==> src/rtl/klp32_fetch_pkg.sv <==
// Shared definitions for the KLP32 instruction fetch stage: FSM state type,
// the NOP word presented after reset, and the default reset PC.
package klp32_fetch_pkg;

    typedef enum logic [1:0] {
        IDLE,
        REQ,
        WAIT,
        HOLD
    } fetch_state_t;

    // addi x0, x0, 0
    localparam logic [31:0] NOP_INSTR        = 32'h0000_0013;
    localparam logic [31:0] DEFAULT_RESET_PC = 32'h0000_0000;

    // Byte stride between sequential instructions.
    localparam int unsigned INSTR_BYTES = 4;

endpackage

==> src/rtl/fetch_pc_gen.sv <==
// Next-PC selector for the KLP32 fetch stage: sequential PC+4 (wrapping
// modulo 2^n) or the control/ALU target with bit 0 cleared.
module fetch_pc_gen
    import klp32_fetch_pkg::*;
#(
    parameter int n = 32
) (
    input  logic [n-1:0] pc,
    input  logic         pc_sel,
    input  logic [n-1:0] target,
    output logic [n-1:0] next_pc
);

    // Pick between the sequential successor and the jump/branch target.
    always_comb begin
        if (pc_sel) begin
            next_pc = target & ~(n'(1));
        end else begin
            next_pc = pc + n'(INSTR_BYTES);
        end
    end

endmodule

==> src/rtl/instr_fetch.sv <==
// KLP32 instruction fetch stage. Owns the PC, issues one instruction memory
// request at a time over req/gnt/rvalid, and hands the fetched word and its
// PC to decode over valid/ready. All outputs are registered.
//
// Optional feature macro: FETCH_MISALIGN_CHK_EN
//   defined   - adds instr_misalign; a misaligned PC is not fetched but is
//               presented to decode as a NOP flagged misaligned.
//   undefined - the low two address bits are forced to zero on imem_addr.
module instr_fetch
    import klp32_fetch_pkg::*;
#(
    parameter int          n        = 32,
    parameter logic [n-1:0] RESET_PC = n'(DEFAULT_RESET_PC)
) (
    input  logic         clk,
    input  logic         rst,
    output logic         imem_req,
    output logic [n-1:0] imem_addr,
    input  logic         imem_gnt,
    input  logic         imem_rvalid,
    input  logic [n-1:0] imem_rdata,
    output logic [n-1:0] instr,
    output logic [n-1:0] instr_pc,
    output logic         instr_valid,
    input  logic         instr_ready,
    input  logic         pc_sel,
    input  logic [n-1:0] target
`ifdef FETCH_MISALIGN_CHK_EN
    ,
    output logic         instr_misalign
`endif
);

    localparam logic [n-1:0] ADDR_MASK = ~(n'(3));

    fetch_state_t state;
    fetch_state_t next_state;

    logic [n-1:0] pc;
    logic [n-1:0] pc_next;
    logic [n-1:0] fetch_pc;
    logic         accept;
    logic         launch;
    logic         misalign_hit;

    logic [n-1:0] pc_d;
    logic         req_d;
    logic [n-1:0] addr_d;
    logic [n-1:0] instr_d;
    logic [n-1:0] instr_pc_d;
    logic         valid_d;
`ifdef FETCH_MISALIGN_CHK_EN
    logic         misalign_d;
`endif

    fetch_pc_gen #(
        .n (n)
    ) u_pc_gen (
        .pc      (pc),
        .pc_sel  (pc_sel),
        .target  (target),
        .next_pc (pc_next)
    );

    // Decode takes the held entry; this is the only moment pc_sel/target matter.
    assign accept = (state == HOLD) && instr_ready;

    // A new fetch starts either out of reset or right after an accept.
    assign launch = (state == IDLE) || accept;

    // Address of the fetch being launched: the reset PC, or the selected next PC.
    assign fetch_pc = (state == IDLE) ? pc : pc_next;

`ifdef FETCH_MISALIGN_CHK_EN
    assign misalign_hit = launch && (fetch_pc[1:0] != 2'b00);
`else
    assign misalign_hit = 1'b0;
`endif

    // State register: reset aborts any transaction in flight.
    always_ff @(posedge clk or posedge rst) begin
        // NOTE: sequential state is always assigned with <= so every flop
        // samples the pre-edge values regardless of block ordering.
        if (rst) begin
            state <= IDLE;
        end else begin
            state <= next_state;
        end
    end

    // Next-state logic: one request outstanding, then hold until decode accepts.
    always_comb begin
        // NOTE: every variable gets a default first, so no path through the
        // block leaves it unassigned and no latch is inferred.
        next_state = state;
        unique case (state)
            IDLE: next_state = misalign_hit ? HOLD : REQ;
            REQ:  if (imem_gnt)    next_state = WAIT;
            WAIT: if (imem_rvalid) next_state = HOLD;
            HOLD: if (instr_ready) next_state = misalign_hit ? HOLD : REQ;
            default: next_state = IDLE;
        endcase
    end

    // Output logic: next values of the PC and of every registered output.
    always_comb begin
        pc_d       = pc;
        req_d      = imem_req;
        addr_d     = imem_addr;
        instr_d    = instr;
        instr_pc_d = instr_pc;
        valid_d    = instr_valid;
`ifdef FETCH_MISALIGN_CHK_EN
        misalign_d = instr_misalign;
`endif

        if (accept) begin
            pc_d    = pc_next;
            valid_d = 1'b0;
`ifdef FETCH_MISALIGN_CHK_EN
            misalign_d = 1'b0;
`endif
        end

        if (launch) begin
`ifdef FETCH_MISALIGN_CHK_EN
            if (misalign_hit) begin
                // No request for a misaligned PC; hand decode a flagged NOP instead.
                req_d      = 1'b0;
                instr_d    = n'(NOP_INSTR);
                instr_pc_d = fetch_pc;
                valid_d    = 1'b1;
                misalign_d = 1'b1;
            end else begin
                req_d  = 1'b1;
                addr_d = fetch_pc;
            end
`else
            req_d  = 1'b1;
            addr_d = fetch_pc & ADDR_MASK;
`endif
        end

        // Request is withdrawn as soon as memory accepts it.
        if ((state == REQ) && imem_gnt) begin
            req_d = 1'b0;
        end

        // Read data is captured only while waiting for it; stray rvalid is dropped.
        if ((state == WAIT) && imem_rvalid) begin
            instr_d    = imem_rdata;
            instr_pc_d = pc;
            valid_d    = 1'b1;
        end
    end

    // PC and output registers.
    always_ff @(posedge clk or posedge rst) begin
        if (rst) begin
            pc          <= RESET_PC;
            imem_req    <= 1'b0;
            imem_addr   <= RESET_PC;
            instr       <= n'(NOP_INSTR);
            instr_pc    <= RESET_PC;
            instr_valid <= 1'b0;
`ifdef FETCH_MISALIGN_CHK_EN
            instr_misalign <= 1'b0;
`endif
        end else begin
            pc          <= pc_d;
            imem_req    <= req_d;
            imem_addr   <= addr_d;
            instr       <= instr_d;
            instr_pc    <= instr_pc_d;
            instr_valid <= valid_d;
`ifdef FETCH_MISALIGN_CHK_EN
            instr_misalign <= misalign_d;
`endif
        end
    end

endmodule

==> config.mk <==
export PLATFORM = ihp-sg13g2
export DESIGN_NAME = instr_fetch
export DESIGN_NICKNAME = d
export VERILOG_FILES = /design/src/rtl/klp32_fetch_pkg.sv /design/src/rtl/fetch_pc_gen.sv /design/src/rtl/instr_fetch.sv
export SDC_FILE = /design/constraint.sdc
export NUM_CORES = 1
export LEC_CHECK = 0
export BUFFER_PORTS_ARGS = -buffer_cell sg13g2_buf_2
export CAP_MARGIN = 30
export CORE_MARGIN = 20
export CORE_UTILIZATION = 58
export CTS_CLUSTER_DIAMETER = 30
export DETAILED_ROUTE_END_ITERATION = 8
export GPL_ROUTABILITY_DRIVEN = 0
export PLACE_DENSITY_LB_ADDON = 0.1
export SLEW_MARGIN = 30
export SYNTH_ARGS = -nofsm -noshare
export SYNTH_HDL_FRONTEND = slang
export SYNTH_SLANG_ARGS = --single-unit
==> constraint.sdc <==
create_clock -name clk -period 5.8 [get_ports clk]
set_input_delay 0.87 -clock clk [delete_from_list [all_inputs] [get_ports clk]]
set_output_delay 0.87 -clock clk [all_outputs]
set_load 0.1 [all_outputs]
==> results of run 1 <==
==> routing by layer <==
layer   track usage  vias to the layer above  part of all wire
Metal1            -                     2762                 -
Metal2        0.266                     2628              0.50
Metal3        0.171                      141              0.47
Metal4     0.000137                        2             0.030
Metal5            0                        -           0.00031
==> flip-flops by register name, indices dropped and copies added, names as in the netlist <==
name	flops
imem_addr	30
instr_valid	1
state	2
instr_pc	32
imem_req	1
pc	32
instr	32
==> final cells by class <==
| cell class | instances | area [um2] |
|---|---|---|
| tie | 2 | 14.5 |
| inverter | 23 | 125 |
| clock inverter | 2 | 10.9 |
| clock buffer | 49 | 1500 |
| multi-input combinational | 405 | 4450 |
| timing repair buffer | 238 | 2020 |
| sequential | 130 | 6370 |
| fill | 767 | 4640 |
==> kinds of logic (layout without fill, tap and decap cells) <==
kind of cell    Yosys count  count (layout)  synth area share
simple gates            199             199             0.160
other cells               1               2          0.000629
buf+inv                  85             312            0.0612
compound gates          135             135             0.119
mux                      53              53            0.0834
xor+xnor                 18              18            0.0227
flops                   130             130             0.552
==> cells in the mapped netlist, types with 3 or more instances <==
cell	number	share of area
nor2_1	15	0.0094
a21o_1	9	0.0099
buf_2	10	0.0079
nand3_1	37	0.029
a22oi_1	25	0.024
mux2_1	53	0.083
o21ai_1	65	0.051
nand4_1	22	0.021
nand2_1	57	0.036
or3_1	6	0.0066
xnor2_1	10	0.013
buf_1	44	0.028
nand3b_1	4	0.0044
buf_8	6	0.012
nor2b_1	11	0.0087
and3_1	6	0.0066
inv_1	23	0.011
a221oi_1	14	0.018
or4_1	3	0.0038
nand2b_1	10	0.0079
dfrbpq_1	130	0.55
a21oi_1	22	0.017
and2_1	15	0.012
xor2_1	8	0.010
and4_1	3	0.0038
==> critical path, cell delays in order <==
cell and delay (ps):
buf_2 60, nand2_1 180, buf_1 280, buf_1 220
buf_1 200, buf_1 190, buf_1 250, mux2_1 210
==> power breakdown <==
group | internal [mW] | switching (mW)
logic | 0.485 | 1.55
registers | 1.79 | 0.198
clock network | 0.817 | 0.334
total | 3.09 | 2.08
==> worst max-delay path by stage <==
stage,from,endpoint,depth (start not counted)
global placement,imem_rvalid,instr[17]$_DFFE_PP0P_,8
floorplan,rst,imem_addr[10]$_DFFE_PP0P_,1
finish,imem_rvalid,instr[13]$_DFFE_PP0P_,8
CTS,imem_rvalid,instr[12]$_DFFE_PP0P_,8
detailed placement,imem_rvalid,instr[19]$_DFFE_PP0P_,8
global route,imem_rvalid,instr[13]$_DFFE_PP0P_,8
==> impl_metrics.ini, run 1 <==
[outcome]
status = finished with violations
violations = fanout limit

[timing]
skew_ps = 22.6
hold_violations = 0
timing.final.crit_share = 0.382
fanout_violations = 1
worst_slew_pin_slew_ps = 507
rsz0062_at_grt = false
setup_ws_ps = 3580
slew_headroom = 0.798
setup_violations = 0
timing.fmax_mhz = 451
period_minus_slack_ps = 2220
hold_ws_ps = 273
drv_slew = 0
tns_ps = 0

[worst_setup_path]
required_ps = 6050
reg2reg_slack_ps = 3780
setup.worst_path.class = in2reg
critPathCaptureType = flip-flop
cp_max_fo = 8
r2r_end = imem_addr[25]$_DFFE_PP0P_
rr_startpoint = pc[3]$_DFFE_PP0P_
start_kind = primary input
arrival_ps = 2470
rr_worst_depth = 6

[finish]
most-common-layout-cells = 164 x buf_2, 130 x dfrbpq_1, 74 x buf_1
final_common_cell = buf_2
final_nets = 919
drive_above_1_share = 0.257
area_delta_synth_final_pct = 25.7
stdcell_count = 849
fin_area_um2 = 14500
antenna_cells = 0
fin_util = 0.758

[yosys]
avgSynthCellArea_um2 = 18.6
synth-seq-cells = 130
synth_ff_type = dfrbpq_1
netlist_instances = 621
synth_cell_types = 33
seq_area_frac_synth = 0.552
synth_area_um2 = 11500
yosysWarnings = 1

[detailed_routing]
ant_nets = 0
wl_per_cell_um = 30.8
route.metal4.wl_um = 778
wirelength_metal2_mm = 13.2
vias = 5533
drtIter0Drc = 348
vias_per_cell = 6.52
drtPass1Iterations = 5
post-route-drc-count = 0
drt_wl_total_mm = 26.2
dr_wl_metal3_mm = 12.2

[cts]
clock_path_buffers = 3
cts-root-buf = buf_8
htree_levels = 5
clk_transition_reported_paths_ps = 20
holdBufCountCts = 0
post_cts_resized = 0
cts_made_buffers = 49
post-cts-setup-buffer-count = 0
clkLatencyLatePin_ps = 370
clock-sinks = 130
cts_tree = done

[die]
io_pins = 168
die_area_um2 = 32800
tapCellCount = 0
die_y_um = 181
start_util = 0.603
die_x_um = 181
coreArea_um2 = 19100
rows = 36

[grt]
grt_pass1_wl_mm = 40.5
first_global_vias = 5723
antenna_found_initial = 0
grt_remaining_overflow = 0
grt_max_degree = 17
grtUsageTotal = 0.107

[power_and_ir_drop]
leakage_nw = 415
totalPowerFinal_mw = 5.17
power_density_nw_per_um2 = 357
ir_drop_mv = 4.49

[hold_path]
min_to = pc[0]$_DFFE_PP0P_
hold_path_class = reg2reg
whs_path_depth = 1
hp-start = pc[0]$_DFFE_PP0P_

[placement]
io_buffers = 164
placed_area_um2 = 13000
pre_cts_ws_ps = 3230
dp.cells = 798
dp_hpwl_mm = 19.6

[run]
drv_cap = 0
No activity file was read; power rests on OpenSTA's default activity.
==> inputs of run 2 (changes only) <==
CORE_UTILIZATION = 49   (was 58)
clock period = 1.8 ns   (was 5.8 ns; I/O delays follow)
==> run 2 against run 1 <==
Net effect:
- the flow still finishes with violations (fanout limit)
- power grew to 3.2 times the previous value
- sequential share of layout area shrank 0.54 points
- routed wire length shrank 0.26%
- non-clock buffer count grew 18
- sequential power grew to 3.2 times the previous value
- clock power grew to 3.2 times the previous value
- die area grew 14%
- critical path type is now reg2reg
- highest routed layer is now Metal4
==> impl_metrics.ini, run 2 (synthesized netlist as in run 1, its figures left out) <==
[worst_setup_path]
arrival_ps = 1900
required_ps = 2030
start_kind = flip-flop
reg2reg_slack_ps = 130
crit_buf_inv = 1
path_cells = nand4_1, nor4_2, buf_8, nand4_1, xor2_1, o21ai_1
cpMostUsedCell = nand4_1
r2r_end = imem_addr[25]$_DFFE_PP0P_
cp_max_fo = 7
rr_startpoint = pc[17]$_DFFE_PP0P_
critPathCaptureType = flip-flop
crit_family = simple AND/OR/NAND/NOR gates
setup.worst_path.class = reg2reg
cp_slowest_cell = nor4_2
rr_worst_depth = 6
cpPeakStageDelay_ps = 330

[hold_path]
min_to = instr[1]$_DFFE_PP1P_
whs_path_depth = 2
hold_path_class = in2reg
hp-start = imem_rdata[1]

[cts]
clock_path_buffers = 3
cts_made_buffers = 49
clock-sinks = 130
clkLatencyLatePin_ps = 370
cts-root-buf = buf_8
htree_levels = 5
holdBufCountCts = 0
cts_tree = done
clk_transition_reported_paths_ps = 20

[grt]
grt_pass1_wl_mm = 39.7
grt_max_degree = 17
grtUsageTotal = 0.0937
antenna_found_initial = 0
first_global_vias = 5771
grt_remaining_overflow = 0

[die]
rows = 39
start_util = 0.511
tapCellCount = 0
die_y_um = 193
io_pins = 168
coreArea_um2 = 22600
die_x_um = 193
die_area_um2 = 37400

[finish]
fill_cells = 1098
final_common_cell = buf_2
drive_above_1_share = 0.263
final_nets = 937
antenna_cells = 0
most-common-layout-cells = 169 x buf_2, 130 x dfrbpq_1, 83 x buf_1
multi_input_area_um2 = 4450
area_delta_synth_final_pct = 27.3
fin_area_um2 = 14700
seq_area_um2 = 6370
top_regs = instr (32), instr_pc (32), pc (32)

[power_and_ir_drop]
pwr-share-comb = 0.393
p_clk_frac = 0.222
intPower_mw = 10.0
swShare = 0.400
ir_drop_mv = 19.2
power_density_nw_per_um2 = 1140
power.switching_mw = 6.67
leakage_nw = 607
seq_power_share = 0.384
totalPowerFinal_mw = 16.7

[timing]
fanout_violations = 1
slew_headroom = 0.864
hold_violations = 0
setup_ws_ps = 134
timing.fmax_mhz = 600
worst_slew_pin_slew_ps = 341
skew_ps = 5.05
tns_ps = 0
setup_violations = 0
drv_slew = 0
period_minus_slack_ps = 1670
rsz0062_at_grt = false
timing.final.crit_share = 0.926

[detailed_routing]
wl_per_cell_um = 30.1
post-route-drc-count = 0
drtPass1Iterations = 4
drt_wl_total_mm = 26.1
vias_per_cell = 6.21
drtIter0Drc = 287
vias = 5387
ant_nets = 0

[placement]
dp_hpwl_mm = 20.3
pre_cts_ws_ps = 133
io_buffers = 164
placed_area_um2 = 13200

[outcome]
status = finished with violations
violations = fanout limit

[run]
drv_cap = 0
[run 2: worst max path at each step]
stage / slack, ps / from / depth (start not counted) / end
6_report: 130 / pc[17]$_DFFE_PP0P_ / 6 / imem_addr[25]$_DFFE_PP0P_
5_1_grt: 60 / pc[17]$_DFFE_PP0P_ / 6 / imem_addr[25]$_DFFE_PP0P_
4_1_cts: 100 / pc[13]$_DFFE_PP0P_ / 6 / imem_addr[25]$_DFFE_PP0P_
3_5_place_dp: 130 / pc[13]$_DFFE_PP0P_ / 6 / imem_addr[25]$_DFFE_PP0P_
3_3_place_gp: 230 / pc[14]$_DFFE_PP0P_ / 6 / imem_addr[25]$_DFFE_PP0P_
2_1_floorplan: 180 / rst / 1 / imem_addr[10]$_DFFE_PP0P_
[run 2: area by class of cell]
| cell class | instances | share of cell area |
|---|---|---|
| Clock buffer | 49 | 0.102 |
| Clock inverter | 2 | 0.000742 |
| Inverter | 23 | 0.00865 |
| Multi-Input combinational cell | 405 | 0.303 |
| Sequential cell | 130 | 0.434 |
| Tie cell | 2 | 0.000989 |
| Timing Repair Buffer | 256 | 0.150 |
[run 2: power by group through the flow]
stage | registers, mW | clock network (mW) | logic, mW
2_1_floorplan | 9.52 | 0 | 2.09
3_3_place_gp | 6.39 | 0 | 6.53
3_5_place_dp | 6.43 | 0 | 6.57
4_1_cts | 6.41 | 3.73 | 6.60
5_1_grt | 6.53 | 3.90 | 6.91
6_report | 6.41 | 3.71 | 6.56
[run 2: worst reg2reg max path, delay by kind of cell (launching register included)]
kind / cells / stage delay [ps]
flip-flops: 1 / 260
AND/OR/NAND/NOR: 3 / 850
XOR/XNOR: 1 / 160
AO/OA/AOI/OAI: 1 / 100
buffers and inverters: 1 / 160
[run 2: repair_timing]
action	4_1_cts	5_1_grt
setup buffers	0	1
endpoints found under the setup margin	0	1
gates resized for setup	0	0
[run 2: metal layers]
metal	part of all wire	routed length, um	vias up	GRT usage
Metal1	-	-	2785	-
Metal2	0.50	13000	2516	0.219
Metal3	0.49	12700	86	0.161
Metal4	0.015	390	0	0.000722
Metal5	0	0	-	0
[run 2: through the flow]
stage / hold slack (ps) / utilization / instances
finish: 39.4 / 0.650 / 867
global route: 15.7 / 0.650 / 867
CTS: 16.3 / 0.650 / 866
detailed placement: 268 / 0.583 / 815
global placement: 265 / 0.583 / 815
floorplan: 256 / - / 622
==> inputs of run 3 (changes only) <==
GPL_TIMING_DRIVEN = 1   (was default)
SETUP_SLACK_MARGIN = 0.15   (was default)
==> run 3 against run 2 <==
Net effect:
- the run still ends with fanout limit unresolved
- clock skew about the same
- worst hold slack about the same
- first-iteration DRC count increased by 3.1%
- setup slack improved by 93 ps
- sequential share of layout area decreased by 0.075 points
==> impl_metrics.ini, run 3 (synthesized netlist as in run 1, its figures left out) <==
[outcome]
status = finished with violations
violations = fanout limit

[grt]
grtUsageTotal = 0.0938
antenna_found_initial = 0
grt_remaining_overflow = 0
grt_max_degree = 17
grt_pass1_wl_mm = 39.7
first_global_vias = 5776

[worst_setup_path]
critPathCaptureType = flip-flop
start_kind = flip-flop
rr_worst_depth = 7
crit_path_start = pc[17]$_DFFE_PP0P_
required_ps = 2030
crit_end = imem_addr[25]$_DFFE_PP0P_
r2r_end = imem_addr[25]$_DFFE_PP0P_
arrival_ps = 1800
cp_max_fo = 7
setup.worst_path.class = reg2reg
rr_startpoint = pc[17]$_DFFE_PP0P_
reg2reg_slack_ps = 230

[cts]
post_cts_resized = 0
clock-sinks = 130
clock_path_buffers = 3
cts_tree = done
htree_levels = 5
cts_made_buffers = 49
holdBufCountCts = 0
clkLatencyLatePin_ps = 370
cts-root-buf = buf_8
clk_transition_reported_paths_ps = 20

[placement]
dp_hpwl_mm = 20.3
io_buffers = 164
pre_cts_ws_ps = 133

[power_and_ir_drop]
power_density_nw_per_um2 = 1130
leakage_nw = 606
ir_drop_mv = 19.3

[finish]
final_common_cell = buf_2
final_nets = 940
top_regs = instr (32), instr_pc (32), pc (32)
area_delta_synth_final_pct = 27.5
most-common-layout-cells = 171 x buf_2, 130 x dfrbpq_1, 84 x buf_1
antenna_cells = 0
seq_area_um2 = 6370
drive_above_1_share = 0.264
fill_cells = 1097
fin_util = 0.651
multi_input_area_um2 = 4450

[detailed_routing]
vias = 5424
ant_nets = 0
wl_per_cell_um = 30.1
drtPass1Iterations = 4
drtIter0Drc = 296
drt_wl_total_mm = 26.1
post-route-drc-count = 0
vias_per_cell = 6.23

[timing]
tns_ps = 0
skew_ps = 5.02
slew_headroom = 0.858
fanout_violations = 1
setup_violations = 0
timing.fmax_mhz = 636
drv_slew = 0
timing.final.crit_share = 0.874
period_minus_slack_ps = 1570
hold_violations = 0
setup_ws_ps = 227
worst_slew_pin_slew_ps = 357
rsz0062_at_grt = false

[die]
tapCellCount = 0
rows = 39
io_pins = 168
die_area_um2 = 37400
coreArea_um2 = 22600
die_y_um = 193
die_x_um = 193
start_util = 0.511

[hold_path]
hp-start = imem_rdata[1]
hold_path_class = in2reg

[run]
drv_cap = 0
run 3: changes by cell type in the layout (fill, tap and decap cells not counted), sizes merged:
| cell | before | now |
|---|---|---|
| buf | 305 | 308 |
run 3: how the worst min path moves through the flow:
stage	end	slack (ps)	cells after the start
final	instr[1]$_DFFE_PP1P_	40	2
after global routing	instr[1]$_DFFE_PP1P_	20	2
after CTS	instr[1]$_DFFE_PP1P_	20	2
after detailed placement	pc[0]$_DFFE_PP0P_	270	1
after global placement	pc[0]$_DFFE_PP0P_	270	1
after floorplan	pc[0]$_DFFE_PP0P_	260	1
run 3: where the power goes:
part,switching (mW),internal [mW]
combinational,4.96,1.60
sequential,0.635,5.78
clock,1.08,2.63
total,6.68,10.0
run 3: layer usage:
layer / vias to the layer above / GRT usage / wire, um
Metal3: 122 / 0.162 / 12700
Metal2: 2507 / 0.219 / 12800
Metal1: 2795 / - / -
Metal5: - / 0 / 0
Metal4: 0 / 0.000722 / 633
run 3: what timing repair did:
action,4_1_cts,5_1_grt
setup buffers,1,3
pin swaps,1,2
endpoints found under the setup margin,4,8
run 3: critical path, stage by stage, from the launching register on:
cell and delay [ps]:
dfrbpq_1 260, nand4_1 290, nor4_2 180, buf_2 140
buf_8 90, nand4_1 210, xor2_1 160, o21ai_1 100
run 3: cell type report:
cell class                 count  area share
tie                            2    0.000987
multi-input combinational    405       0.303
clock inverter                 2    0.000740
clock buffer                  49       0.102
sequential                   130       0.433
inverter                      23     0.00864
timing repair buffer         259       0.152
run 3: metrics by stage:
stage	instances	power, mW	area (um2)	hold WS (ps)
2_1_floorplan	622	11.6	11500	256
3_3_place_gp	815	12.9	13200	265
3_5_place_dp	815	13.0	13200	268
4_1_cts	867	16.8	14700	16.3
5_1_grt	870	17.3	14700	15.9
6_report	870	16.7	14700	39.1
